==> config.mk <==
export PLATFORM = ihp-sg13g2
export DESIGN_NAME = gcn_transform_scheduler
export DESIGN_NICKNAME = d
export VERILOG_FILES = /design/src/rtl/gcn_transform_scheduler.sv
export SDC_FILE = /design/constraint.sdc
export NUM_CORES = 1
export LEC_CHECK = 0
export BUFFER_PORTS_ARGS = -buffer_cell sg13g2_buf_2
export CORE_MARGIN = 22
export CORE_UTILIZATION = 35
export CTS_CLUSTER_SIZE = 6
export DETAILED_ROUTE_END_ITERATION = 8
export MAX_ROUTING_LAYER = Metal4
export PLACE_DENSITY_LB_ADDON = 0.12
export SKIP_CTS_REPAIR_TIMING = 1
export SYNTH_ARGS = -nofsm -noshare
export SYNTH_HDL_FRONTEND = slang
export SYNTH_SLANG_ARGS = --single-unit
==> constraint.sdc <==
create_clock -name clk -period 1.2 [get_ports clk]
set_clock_uncertainty 0.15 [all_clocks]
set_input_delay 0.06 -clock clk [delete_from_list [all_inputs] [get_ports clk]]
set_output_delay 0.06 -clock clk [all_outputs]
set_load 0.005 [all_outputs]
==> src/rtl/gcn_transform_scheduler.sv <==
// gcn_transform_scheduler: sequences feature x weight combination, one output element at a time.
// Ports: clk/reset(async low), start/abort/out_ready in; busy, read/mac/write strobes, indices, done out.
module gcn_transform_scheduler #(
  parameter int FEATURE_ROWS = 6,
  parameter int FEATURE_COLS = 96,
  parameter int WEIGHT_COLS  = 3,
  parameter int ROW_WIDTH = (FEATURE_ROWS > 1) ? $clog2(FEATURE_ROWS) : 1,
  parameter int K_WIDTH   = (FEATURE_COLS > 1) ? $clog2(FEATURE_COLS) : 1,
  parameter int COL_WIDTH = (WEIGHT_COLS > 1) ? $clog2(WEIGHT_COLS) : 1
) (
  input  logic                 clk,
  input  logic                 reset,
  input  logic                 start,
  input  logic                 abort,
  input  logic                 out_ready,
  output logic                 busy,
  output logic                 read_en,
  output logic [ROW_WIDTH-1:0] feature_row,
  output logic [K_WIDTH-1:0]   k_index,
  output logic [COL_WIDTH-1:0] weight_col,
  output logic                 mac_clear,
  output logic                 mac_en,
  output logic                 write_en,
  output logic [ROW_WIDTH-1:0] write_row,
  output logic [COL_WIDTH-1:0] write_col,
  output logic                 done
);

  localparam logic [2:0] IDLE  = 3'd0;
  localparam logic [2:0] CLEAR = 3'd1;
  localparam logic [2:0] READ  = 3'd2;
  localparam logic [2:0] DRAIN = 3'd3;
  localparam logic [2:0] WRITE = 3'd4;
  localparam logic [2:0] DONE  = 3'd5;

  localparam logic [ROW_WIDTH-1:0] R_LAST =
    ROW_WIDTH'(FEATURE_ROWS - 1);
  localparam logic [K_WIDTH-1:0] K_LAST =
    K_WIDTH'(FEATURE_COLS - 1);
  localparam logic [COL_WIDTH-1:0] C_LAST =
    COL_WIDTH'(WEIGHT_COLS - 1);

  logic [2:0] state;
  logic       last_row;
  logic       last_col;

  assign last_row = (feature_row == R_LAST);
  assign last_col = (weight_col == C_LAST);

  always_ff @(posedge clk or negedge reset) begin
    if (!reset) begin
      state       <= IDLE;
      busy        <= 1'b0;
      read_en     <= 1'b0;
      feature_row <= '0;
      k_index     <= '0;
      weight_col  <= '0;
      mac_clear   <= 1'b0;
      mac_en      <= 1'b0;
      write_en    <= 1'b0;
      write_row   <= '0;
      write_col   <= '0;
      done        <= 1'b0;
    end else if (abort) begin
      // Also kills a mac_en still in flight
      // from the final read.
      state       <= IDLE;
      busy        <= 1'b0;
      read_en     <= 1'b0;
      feature_row <= '0;
      k_index     <= '0;
      weight_col  <= '0;
      mac_clear   <= 1'b0;
      mac_en      <= 1'b0;
      write_en    <= 1'b0;
      write_row   <= '0;
      write_col   <= '0;
      done        <= 1'b0;
    end else begin
      // Operands arrive one cycle after the read.
      mac_en <= read_en;
      unique case (state)
        IDLE: begin
          if (start) begin
            state     <= CLEAR;
            busy      <= 1'b1;
            mac_clear <= 1'b1;
          end
        end
        CLEAR: begin
          state     <= READ;
          mac_clear <= 1'b0;
          read_en   <= 1'b1;
          k_index   <= '0;
        end
        READ: begin
          if (k_index == K_LAST) begin
            state   <= DRAIN;
            read_en <= 1'b0;
          end else begin
            k_index <= k_index + K_WIDTH'(1);
          end
        end
        DRAIN: begin
          state     <= WRITE;
          write_en  <= 1'b1;
          write_row <= feature_row;
          write_col <= weight_col;
        end
        WRITE: begin
          if (out_ready) begin
            write_en <= 1'b0;
            if (last_col) begin
              weight_col  <= '0;
              feature_row <= feature_row + ROW_WIDTH'(1);
            end else begin
              weight_col <= weight_col + COL_WIDTH'(1);
            end
            if (last_row && last_col) begin
              state <= DONE;
              done  <= 1'b1;
            end else begin
              state     <= CLEAR;
              mac_clear <= 1'b1;
            end
          end
        end
        DONE: begin
          state       <= IDLE;
          done        <= 1'b0;
          busy        <= 1'b0;
          feature_row <= '0;
          weight_col  <= '0;
        end
        default: begin
          state <= IDLE;
        end
      endcase
    end
  end

endmodule

### After elaboration in Yosys (flattened, before gate mapping)

Cells that the tools add are included.

| storage, ports and cells | value |
|---|---|
| register bits | 26 |
| latch bits | 0 |
| memory bits (writable) | 0 |
| bits in read-only memories | 0 |
| output and inout port bits | 23 |
| word-level logic and storage cells | 86 |
| memories | 0 |

| operators by class | value |
|---|---|
| $add $sub $neg | 3 |
| $mul | 0 |
| div/mod/pow operators | 0 |
| order comparisons | 0 |
| equal/unequal tests | 15 |
| shift-type cells | 0 |
| multiplexer cells | 39 |
| bitwise gates (word level) | 0 |
| reductions and logical operators | 17 |

Operator list:

| operator | number |
|---|---|
| 2-to-1 mux 3 bit | 10 |
| inequality test 3 bit, second input constant | 7 |
| one-hot mux 3 bit (5 select lines) | 1 |
| 2-to-1 mux 7 bit | 2 |
| one-hot mux 7 bit (2 select lines) | 1 |
| 2-to-1 mux 1 bit | 13 |
| nonzero test 3 bit | 4 |
| 2-to-1 mux 2 bit | 5 |
| AND reduction 2 bit | 5 |
| == test 3 bit, second input constant | 3 |
| AND reduction 3 bit | 3 |
| one-hot mux 1 bit (2 select lines) | 4 |
| adder 7 x 1 -> 7 bit, second input constant | 1 |
| == test 7 bit, second input constant | 1 |
| == test 3 x 2 -> 1 bit, second input constant | 2 |
| one-hot mux 3 bit (2 select lines) | 1 |
| one-hot mux 2 bit (2 select lines) | 1 |
| AND reduction 4 bit | 1 |
| nonzero test 4 bit | 1 |
| adder 3 x 1 -> 3 bit, second input constant | 1 |
| == test 3 x 1 -> 1 bit, second input constant | 1 |
| logical NOT 3 bit | 1 |
| one-hot mux 1 bit (3 select lines) | 1 |
| adder 2 x 1 -> 2 bit, second input constant | 1 |
| other kinds (3) | 3 |

### Depth between registers and ports, before layout

Gate-level depths: netlist (run 1).

| logic depth | value |
|---|---|
| depth in word-level cells | 6 |
| gate-level depth with buffers | 6 |
| mapped depth without buffers | 4 |

### Worst setup path before layout (run 1)

OpenSTA, ideal clock, no wires.

| timing | value |
|---|---|
| path kind | reg2reg |
| start | register k_index[0] |
| end | register read_en |
| setup time | 0.119 ns |
| arrival time | 0.756 ns |
| required time | 0.931 ns |
| path slack | 0.175 ns |
| cell stages (with the launch flop) | 5 |
| clock period less this slack | 1.025 ns |
| cells stage by stage | dfrbpq_1 nand3_1 or4_1 a21oi_1 nor2_1 |

| between the ends | value |
|---|---|
| word-level cells in the longest chain between the ends | 3 |

Ends and longest elaborated chain:

| element | line | source |
|---|---|---|
| from (decl) | 19 | `output logic [K_WIDTH-1:0] k_index,` |
| from (signal assigned) | 101 | `k_index <= k_index + K_WIDTH'(1);` |
| == test 7 bit | 97 | `if (k_index == K_LAST) begin` |
| inequality test 3 bit (no line) | -- |  |
| AND reduction 2 bit (no line) | -- |  |
| to (signal assigned) | 69 | `read_en <= 1'b0;` |
| to (signal assigned) | 93 | `read_en <= 1'b1;` |
| to (signal assigned) | 99 | `read_en <= 1'b0;` |
| to (decl) | 17 | `output logic read_en,` |

No other way between the ends.
A chain may end at the register's enable or synchronous reset.

### Worst setup path in the final report (run 1)

| timing | value |
|---|---|
| start | register state[2] |
| end | register read_en |

| between the ends | value |
|---|---|
| word-level cells in the longest chain between the ends | 3 |

Ends and longest elaborated chain:

| element | line | source |
|---|---|---|
| from (decl) | 43 | `logic [2:0] state;` |
| from (signal assigned) | 52 | `state <= IDLE;` |
| from (signal assigned) | 67 | `state <= IDLE;` |
| from (signal assigned) | 85 | `state <= CLEAR;` |
| == test 3 x 2 -> 1 bit / == test 3 x 1 -> 1 bit (equally long branches) | 82 | `unique case (state)` |
| one-hot mux 1 bit (2 select lines) (tied with other cells) | 82 |  |
| 2-to-1 mux 1 bit / AND reduction 2 bit (equally long branches) | -- |  |

Parallel ways exist; a longest one is shown, timed or not.

==> results.sh, run 1 <==
export IMPL_outcome="finished, violations left"
export IMPL_violations="hold timing"
export IMPL_route_vias_total=1272
export IMPL_setup_total_negative_slack_ps=0
export IMPL_syn_inst=159
export IMPL_dpl_hpwl_mm=4.15
export IMPL_globalRouteTotalUtil_pct=6.41
export IMPL_placement_io_buffers=27
export IMPL_finalNetCount=215
export IMPL_initial_utilization_pct=36.2
export IMPL_total_power_mw=1.75
export IMPL_power_per_cell_area_nw_per_um2=590
export IMPL_ys_seq_elements=26
export IMPL_worst_setup_path_type="flop to flop"
export IMPL_io_pins=28
export IMPL_numCtsBuffers=5
export IMPL_die_height_um=129
export IMPL_pins_over_their_fanout_limit=0
export IMPL_post_synth_instance_area_um2=2560
export IMPL_worstSetupStartpoint="state[2]"
export IMPL_antenna_found_initial=0
export IMPL_postLayoutSetupSlackWorst_ps=94.9
export IMPL_multiInputGateArea_um2=1130
export IMPL_routed_wirelength_mm=5.24
export IMPL_fin_crit_sh_pct=92.1
export IMPL_crit_fanout=8
export IMPL_layout_area_overhead_vs_synth_pct=16.0
export IMPL_filler_cell_count=452
export IMPL_cts_buffer_depth=2
export IMPL_firstDrtPassIters=4
export IMPL_launch_point_of_the_worst_reg_to_reg_path="state[2]"
export IMPL_clock_sinks=26
export IMPL_placement_setup_worst_slack_ps=74.5
export IMPL_fin_area_um2=2970
export IMPL_net_count_after_synthesis=164
export IMPL_worstHoldStart="abort"
export IMPL_smallest_hold_slack_ps=-9.51
export IMPL_period_minus_ws_final_ps=1110
export IMPL_vdd_drop_max_mv=3.45
export IMPL_dr_first_iter_drc_count=43
export IMPL_num_rows=22
export IMPL_relSlewSlack_pct=90.1
export IMPL_drive_gt1_share_pct=20.0
export IMPL_slew_violations=0
export IMPL_insertion_delay_ps=200
export IMPL_floorplan_die_width_um=129
export IMPL_avgRoutedWirePerCell_um=24.9
export IMPL_yosysSeqAreaShare_pct=49.8
export IMPL_achievable_clock_frequency_mhz=905
export IMPL_number_of_levels_in_the_clock_h_tree=2
export IMPL_routed_via_density=6.06
export IMPL_hold_path_depth=3
export IMPL_tightest_slew_ps=247
export IMPL_placeableCoreArea_um2=7070
export IMPL_gp_congestion=0.588
export IMPL_clkSlewWorstSetupHoldPaths_ps=50
export IMPL_setup_viol_count_final=0
export IMPL_die_area_um2=16800
export IMPL_rsz_0062_raised_after_global_routing="no"
export IMPL_maximum_number_of_pins_on_one_net_before_global_route_repair=9
export IMPL_yosys_warnings=1
export IMPL_antenna_cells_inserted=0
export IMPL_tritoncts_clock_tree="built"
export IMPL_remaining_overflow_grt=0
export IMPL_leakagePower_nw=265
export IMPL_reg2reg_depth=4
export IMPL_seq_area_um2=1280
export IMPL_tap_cell_count=0
export IMPL_worst_hold_path_type="primary input to flop"
export IMPL_drcViolationCount=0
export IMPL_final_hold_violation_count=2
export IMPL_antenna_violating_nets_remaining=0
export IMPL_postSynthAreaPerCell_um2=16.1
export IMPL_placed_area_um2=2850
export IMPL_worstPathArrival_ps=1040
export IMPL_cp_capture_type="flop"
export IMPL_grt_pass1_wl_mm=8.42
export IMPL_critPathLaunchType="flop"
export IMPL_post_synth_num_cell_types=29
export IMPL_critPathRequiredTime_ps=1140
export IMPL_cts_root_buffer_cell="sg13g2_buf_4"
export IMPL_total_of_max_cap_violations=0
export IMPL_grt_pass1_vias=1323
-- worst max-delay path, cell delays in order, from the launching register on --
cell	delay (ps)
sg13g2_dfrbpq_1	250
sg13g2_nand2b_2	210
sg13g2_or4_1	260
sg13g2_a21oi_1	90
sg13g2_nor2_1	40
-- cell usage after synthesis --
cell type | number | area (um2)
sg13g2_a21o_1 | 3 | 38.1
sg13g2_a21oi_1 | 19 | 172
sg13g2_a22oi_1 | 8 | 86.8
sg13g2_and2_1 | 3 | 27.2
sg13g2_and3_1 | 1 | 12.7
sg13g2_buf_1 | 1 | 7.26
sg13g2_buf_4 | 2 | 29.0
sg13g2_buf_8 | 3 | 70.8
sg13g2_dfrbpq_1 | 26 | 1270
sg13g2_inv_1 | 11 | 59.9
sg13g2_mux2_1 | 2 | 36.3
sg13g2_nand2_1 | 18 | 131
sg13g2_nand2b_1 | 4 | 36.3
sg13g2_nand2b_2 | 2 | 29.0
sg13g2_nand3_1 | 4 | 36.3
sg13g2_nand3b_1 | 2 | 25.4
sg13g2_nand4_1 | 3 | 32.7
sg13g2_nor2_1 | 11 | 79.8
sg13g2_nor2_2 | 1 | 10.9
sg13g2_nor2b_1 | 8 | 72.6
sg13g2_nor3_1 | 3 | 27.2
sg13g2_nor3_2 | 2 | 32.7
sg13g2_nor4_1 | 2 | 21.8
sg13g2_nor4_2 | 1 | 21.8
sg13g2_o21ai_1 | 15 | 136
sg13g2_or2_1 | 1 | 9.07
sg13g2_or3_1 | 1 | 12.7
sg13g2_or4_1 | 1 | 14.5
sg13g2_xnor2_1 | 1 | 14.5
-- registers in the layout, summed over array words and instances (netlist names) --
register     flops
mac_en           1
weight_col       2
write_col        2
feature_row      3
state            3
mac_clear        1
read_en          1
k_index          7
write_row        3
done             1
busy             1
write_en         1
-- per-stage QoR --
step                utilization [%]  hold WS, ps  cells
floorplan                         -         7.01    159
global placement               40.3          134    201
detailed placement             40.3          137    201
CTS                            41.5        -38.3    208
global route                   42.0         2.12    210
finish                         42.0        -9.51    210
-- cell families after synthesis --
group | after synthesis | synth area share, %
flops | 26 | 49.8
buf+inv | 17 | 6.53
simple gates | 68 | 24.8
mux | 2 | 1.42
compound gates | 45 | 16.9
xor+xnor | 1 | 0.567
-- power breakdown --
| group | switching, mW | total, mW | internal [mW] |
|---|---|---|---|
| Sequential | 0.0169 | 1.23 | 1.21 |
| Combinational | 0.0990 | 0.168 | 0.0688 |
| Clock | 0.193 | 0.353 | 0.159 |
| Total | 0.309 | 1.75 | 1.44 |
-- worst paths after layout --
kind                                     end  slack (ps)
worst min-delay path                state[1]         -10
min in group asynchronous         k_index[5]         320
worst max register to register       read_en          90
worst max-delay path                 read_en          90
worst min register to register  write_col[0]         150
max in group asynchronous          mac_clear         260
-- routing by layer --
layer / track usage (%) / vias up / part of all wire (%) / wire, um
Metal3: 7.55 / 21 / 46 / 2400
Metal2: 11.3 / 577 / 52 / 2740
Metal1: - / 674 / - / -
Metal5: - / - / 0 / 0
Metal4: 0 / 0 / 1.9 / 100
-- placed cells by master, fill, tap and decap left out, drive strengths merged --
master | Yosys | final
buf | 6 | 54
dfrbpq | 26 | 26
a21oi | 19 | 19
nand2 | 18 | 18
o21ai | 15 | 15
inv | 11 | 13
nor2 | 12 | 12
nor2b | 8 | 8
a22oi | 8 | 8
nand2b | 6 | 6
nor3 | 5 | 5
nand3 | 4 | 4
a21o | 3 | 3
and2 | 3 | 3
nand4 | 3 | 3
nor4 | 3 | 3
nand3b | 2 | 2
mux2 | 2 | 2
or2 | 1 | 1
and3 | 1 | 1
xnor2 | 1 | 1
or4 | 1 | 1
or3 | 1 | 1
dlygate4sd3 | 0 | 1
-- area by class of cell --
type / instances / share of cell area, %
repair buffers: 50 / 14.2
flip-flops and latches: 26 / 43.0
multi-input cells: 116 / 38.0
clock buffers: 5 / 2.44
inverters: 11 / 2.02
clock inverters: 2 / 0.367
No activity file was read; power rests on OpenSTA's default activity.
==> inputs of run 2 (changes only) <==
--- a/config.mk
+++ b/config.mk
@@ -5,7 +5,9 @@
 export SDC_FILE = /design/constraint.sdc
 export NUM_CORES = 1
 export LEC_CHECK = 0
+export ABC_AREA = 1
 export BUFFER_PORTS_ARGS = -buffer_cell sg13g2_buf_2
+export CAP_MARGIN = 15
 export CORE_MARGIN = 22
 export CORE_UTILIZATION = 35
 export CTS_CLUSTER_SIZE = 6
==> results.sh, run 2 <==
export IMPL_tightest_slew_ps=254
export IMPL_post_synth_instance_area_um2=2420
export IMPL_clock_sinks=26
export IMPL_crit_fanout=4
export IMPL_critPathLaunchType="flop"
export IMPL_globalRouteTotalUtil_pct=5.83
export IMPL_achievable_clock_frequency_mhz=853
export IMPL_mostFrequentLayoutCells="sg13g2_nand2_1, sg13g2_buf_2, sg13g2_dfrbpq_1"
export IMPL_period_minus_ws_final_ps=1170
export IMPL_power_per_cell_area_nw_per_um2=770
export IMPL_firstDrtPassIters=4
export IMPL_top_register_by_number_of_flip_flops="k_index"
export IMPL_remaining_overflow_grt=0
export IMPL_critPathSlowestCell="sg13g2_dfrbpq_2"
export IMPL_dpl_hpwl_mm=3.77
export IMPL_yosysSeqAreaShare_pct=52.6
export IMPL_routed_via_density=5.53
export IMPL_worstPathArrival_ps=1110
export IMPL_cp_capture_type="flop"
export IMPL_worstHoldStart="abort"
export IMPL_cell_count_after_placement=206
export IMPL_dr_wl_metal3_mm=2.34
export IMPL_worst_path_largest_cell_delay_ps=210
export IMPL_grt_pass1_wl_mm=7.50
export IMPL_initial_utilization_pct=36.7
export IMPL_worst_hold_path_type="primary input to flop"
export IMPL_worstSetupStartpoint="state[1]"
export IMPL_tritoncts_clock_tree="built"
export IMPL_layout_cells_most_common="sg13g2_nand2_1"
export IMPL_total_of_max_cap_violations=0
export IMPL_antenna_violating_nets_remaining=0
export IMPL_slew_violations=0
export IMPL_routed_wirelength_mm=5.00
export IMPL_die_area_um2=16200
export IMPL_finish_cell_count_without_fillers=228
export IMPL_synth_flop_cell="sg13g2_dfrbpq_1"
export IMPL_gp_congestion=0.611
export IMPL_relSlewSlack_pct=89.9
export IMPL_synth_most_common_cell="sg13g2_nand2_1"
export IMPL_synth_top_cells_by_count="sg13g2_nand2_1, sg13g2_dfrbpq_1, sg13g2_inv_1"
export IMPL_yosys_warnings=1
export IMPL_number_of_levels_in_the_clock_h_tree=2
export IMPL_cp_top_family="simple AND/OR/NAND/NOR gates"
export IMPL_synth_top_area_share_pct=52.6
export IMPL_insertion_delay_ps=200
export IMPL_minimum_setup_slack_among_reg_to_reg_paths_ps=30
export IMPL_fin_crit_sh_pct=97.6
export IMPL_power_clock_fraction_pct=15.0
export IMPL_rsz_0062_raised_after_global_routing="yes"
export IMPL_total_power_mw=2.34
export IMPL_setup_viol_count_final=0
export IMPL_post_synth_num_cell_types=20
export IMPL_tap_cell_count=0
export IMPL_seqPwrFrac_pct=62.6
export IMPL_antenna_cells_inserted=0
export IMPL_violations="hold timing"
export IMPL_reg2reg_depth=9
export IMPL_worst_hold_path_endpoint="mac_clear"
export IMPL_path_buf_inv=3
export IMPL_placement_io_buffers=27
export IMPL_placed_area_um2=2750
export IMPL_placeableCoreArea_um2=6590
export IMPL_numCtsBuffers=5
export IMPL_postSynthAreaPerCell_um2=14.4
export IMPL_netlist_top_cells_area="sg13g2_dfrbpq_1, sg13g2_nand2_1, sg13g2_nand3_1, sg13g2_nor2_1, sg13g2_o21ai_1"
export IMPL_final_hold_violation_count=1
export IMPL_cts_buffer_depth=2
export IMPL_leakagePower_nw=234
export IMPL_hold_path_depth=4
export IMPL_pwr_share_comb_pct=22.3
export IMPL_drive_gt1_share_pct=24.6
export IMPL_syn_inst=168
export IMPL_fin_area_um2=3040
export IMPL_route_vias_total=1261
export IMPL_critPathRequiredTime_ps=1140
export IMPL_drcViolationCount=0
export IMPL_crit_chain="inv_4 > nor2_2 > nand3_1 > buf_4 > buf_1 > nor3_1 > nor2b_1 > nand2_1 > nand2_1"
export IMPL_worst_setup_path_type="flop to flop"
export IMPL_io_pins=28
export IMPL_outcome="finished, violations left"
export IMPL_post_synth_top_area_cell="sg13g2_dfrbpq_1"
export IMPL_ys_seq_elements=26
export IMPL_layout_area_overhead_vs_synth_pct=25.4
export IMPL_antenna_found_initial=0
export IMPL_clkSlewWorstSetupHoldPaths_ps=50
export IMPL_critPathMostFrequentCell="sg13g2_nand2_1"
export IMPL_filler_cell_count=422
export IMPL_die_height_um=127
export IMPL_finalNetCount=233
export IMPL_net_count_after_synthesis=173
export IMPL_largest_register_ffs=7
export IMPL_floorplan_die_width_um=127
export IMPL_pins_over_their_fanout_limit=0
export IMPL_smallest_hold_slack_ps=-19.0
export IMPL_dr_first_iter_drc_count=80
export IMPL_vdd_drop_max_mv=5.83
export IMPL_reg2reg_to="k_index[5]"
export IMPL_switching_share_pct=24.3
export IMPL_maximum_number_of_pins_on_one_net_before_global_route_repair=9
export IMPL_power_net_switching_mw=0.567
export IMPL_avgRoutedWirePerCell_um=21.9
export IMPL_num_rows=21
export IMPL_internal_power_mw=1.77
export IMPL_launch_point_of_the_worst_reg_to_reg_path="state[1]"
export IMPL_grt_pass1_vias=1250
export IMPL_wl_metal2_mm=2.60
export IMPL_cts_root_buffer_cell="sg13g2_buf_4"
export IMPL_setup_total_negative_slack_ps=0
export IMPL_metal4_wl_um=65
## run 2: how the worst max path moves through the flow
stage | slack, ps | to | depth (start not counted)
2_1_floorplan | 100 | k_index[5] | 8
3_3_place_gp | 20 | feature_row[1] | 8
3_5_place_dp | 7 | feature_row[1] | 8
4_1_cts | -20 | feature_row[1] | 8
5_1_grt | -70 | k_index[5] | 9
6_report | 30 | k_index[5] | 9
## run 2: final cells by class
type                    count  area (um2)  area share [%]
repair buffers             54         492            16.2
inverters                  20         134            4.42
clock buffers               5        72.6            2.39
flip-flops and latches     26        1280            42.1
clock inverters             2        10.9           0.359
multi-input cells         121        1050            34.5
## run 2: kinds of logic after synthesis
| family | after synthesis | synth area share, % |
|---|---|---|
| flip-flops | 26 | 52.6 |
| XOR/XNOR | 3 | 1.80 |
| buffers and inverters | 21 | 5.32 |
| AO/OA/AOI/OAI | 21 | 8.02 |
| AND/OR/NAND/NOR | 97 | 32.2 |
## run 2: power by group through the flow
stage / clock network [mW] / logic [mW] / registers, mW
3_5_place_dp: 0 / 0.469 / 1.47
6_report: 0.351 / 0.522 / 1.46
4_1_cts: 0.365 / 0.471 / 1.46
2_1_floorplan: 0 / 0.262 / 1.47
5_1_grt: 0.394 / 0.588 / 1.47
3_3_place_gp: 0 / 0.460 / 1.47
## run 2: worst min-delay path, cell delays in order
cell and delay, ps:
sg13g2_buf_2 70, sg13g2_inv_2 70, sg13g2_nand2_1 60, sg13g2_nor2_1 40
## run 2: through the flow
step / setup WS (ps) / util, %
final: 28.2 / 46.1
after global routing: -66.9 / 46.1
after CTS: -24.2 / 43.0
after detailed placement: 6.63 / 41.8
after global placement: 16.4 / 41.8
after floorplan: 99.5 / -
## run 2: per-layer routing
| metal | share of wire [%] | vias up | track usage (%) |
|---|---|---|---|
| Metal5 | 0 | - | - |
| Metal4 | 1.3 | 0 | 0 |
| Metal3 | 47 | 14 | 7.26 |
| Metal2 | 52 | 576 | 9.78 |
| Metal1 | - | 671 | - |
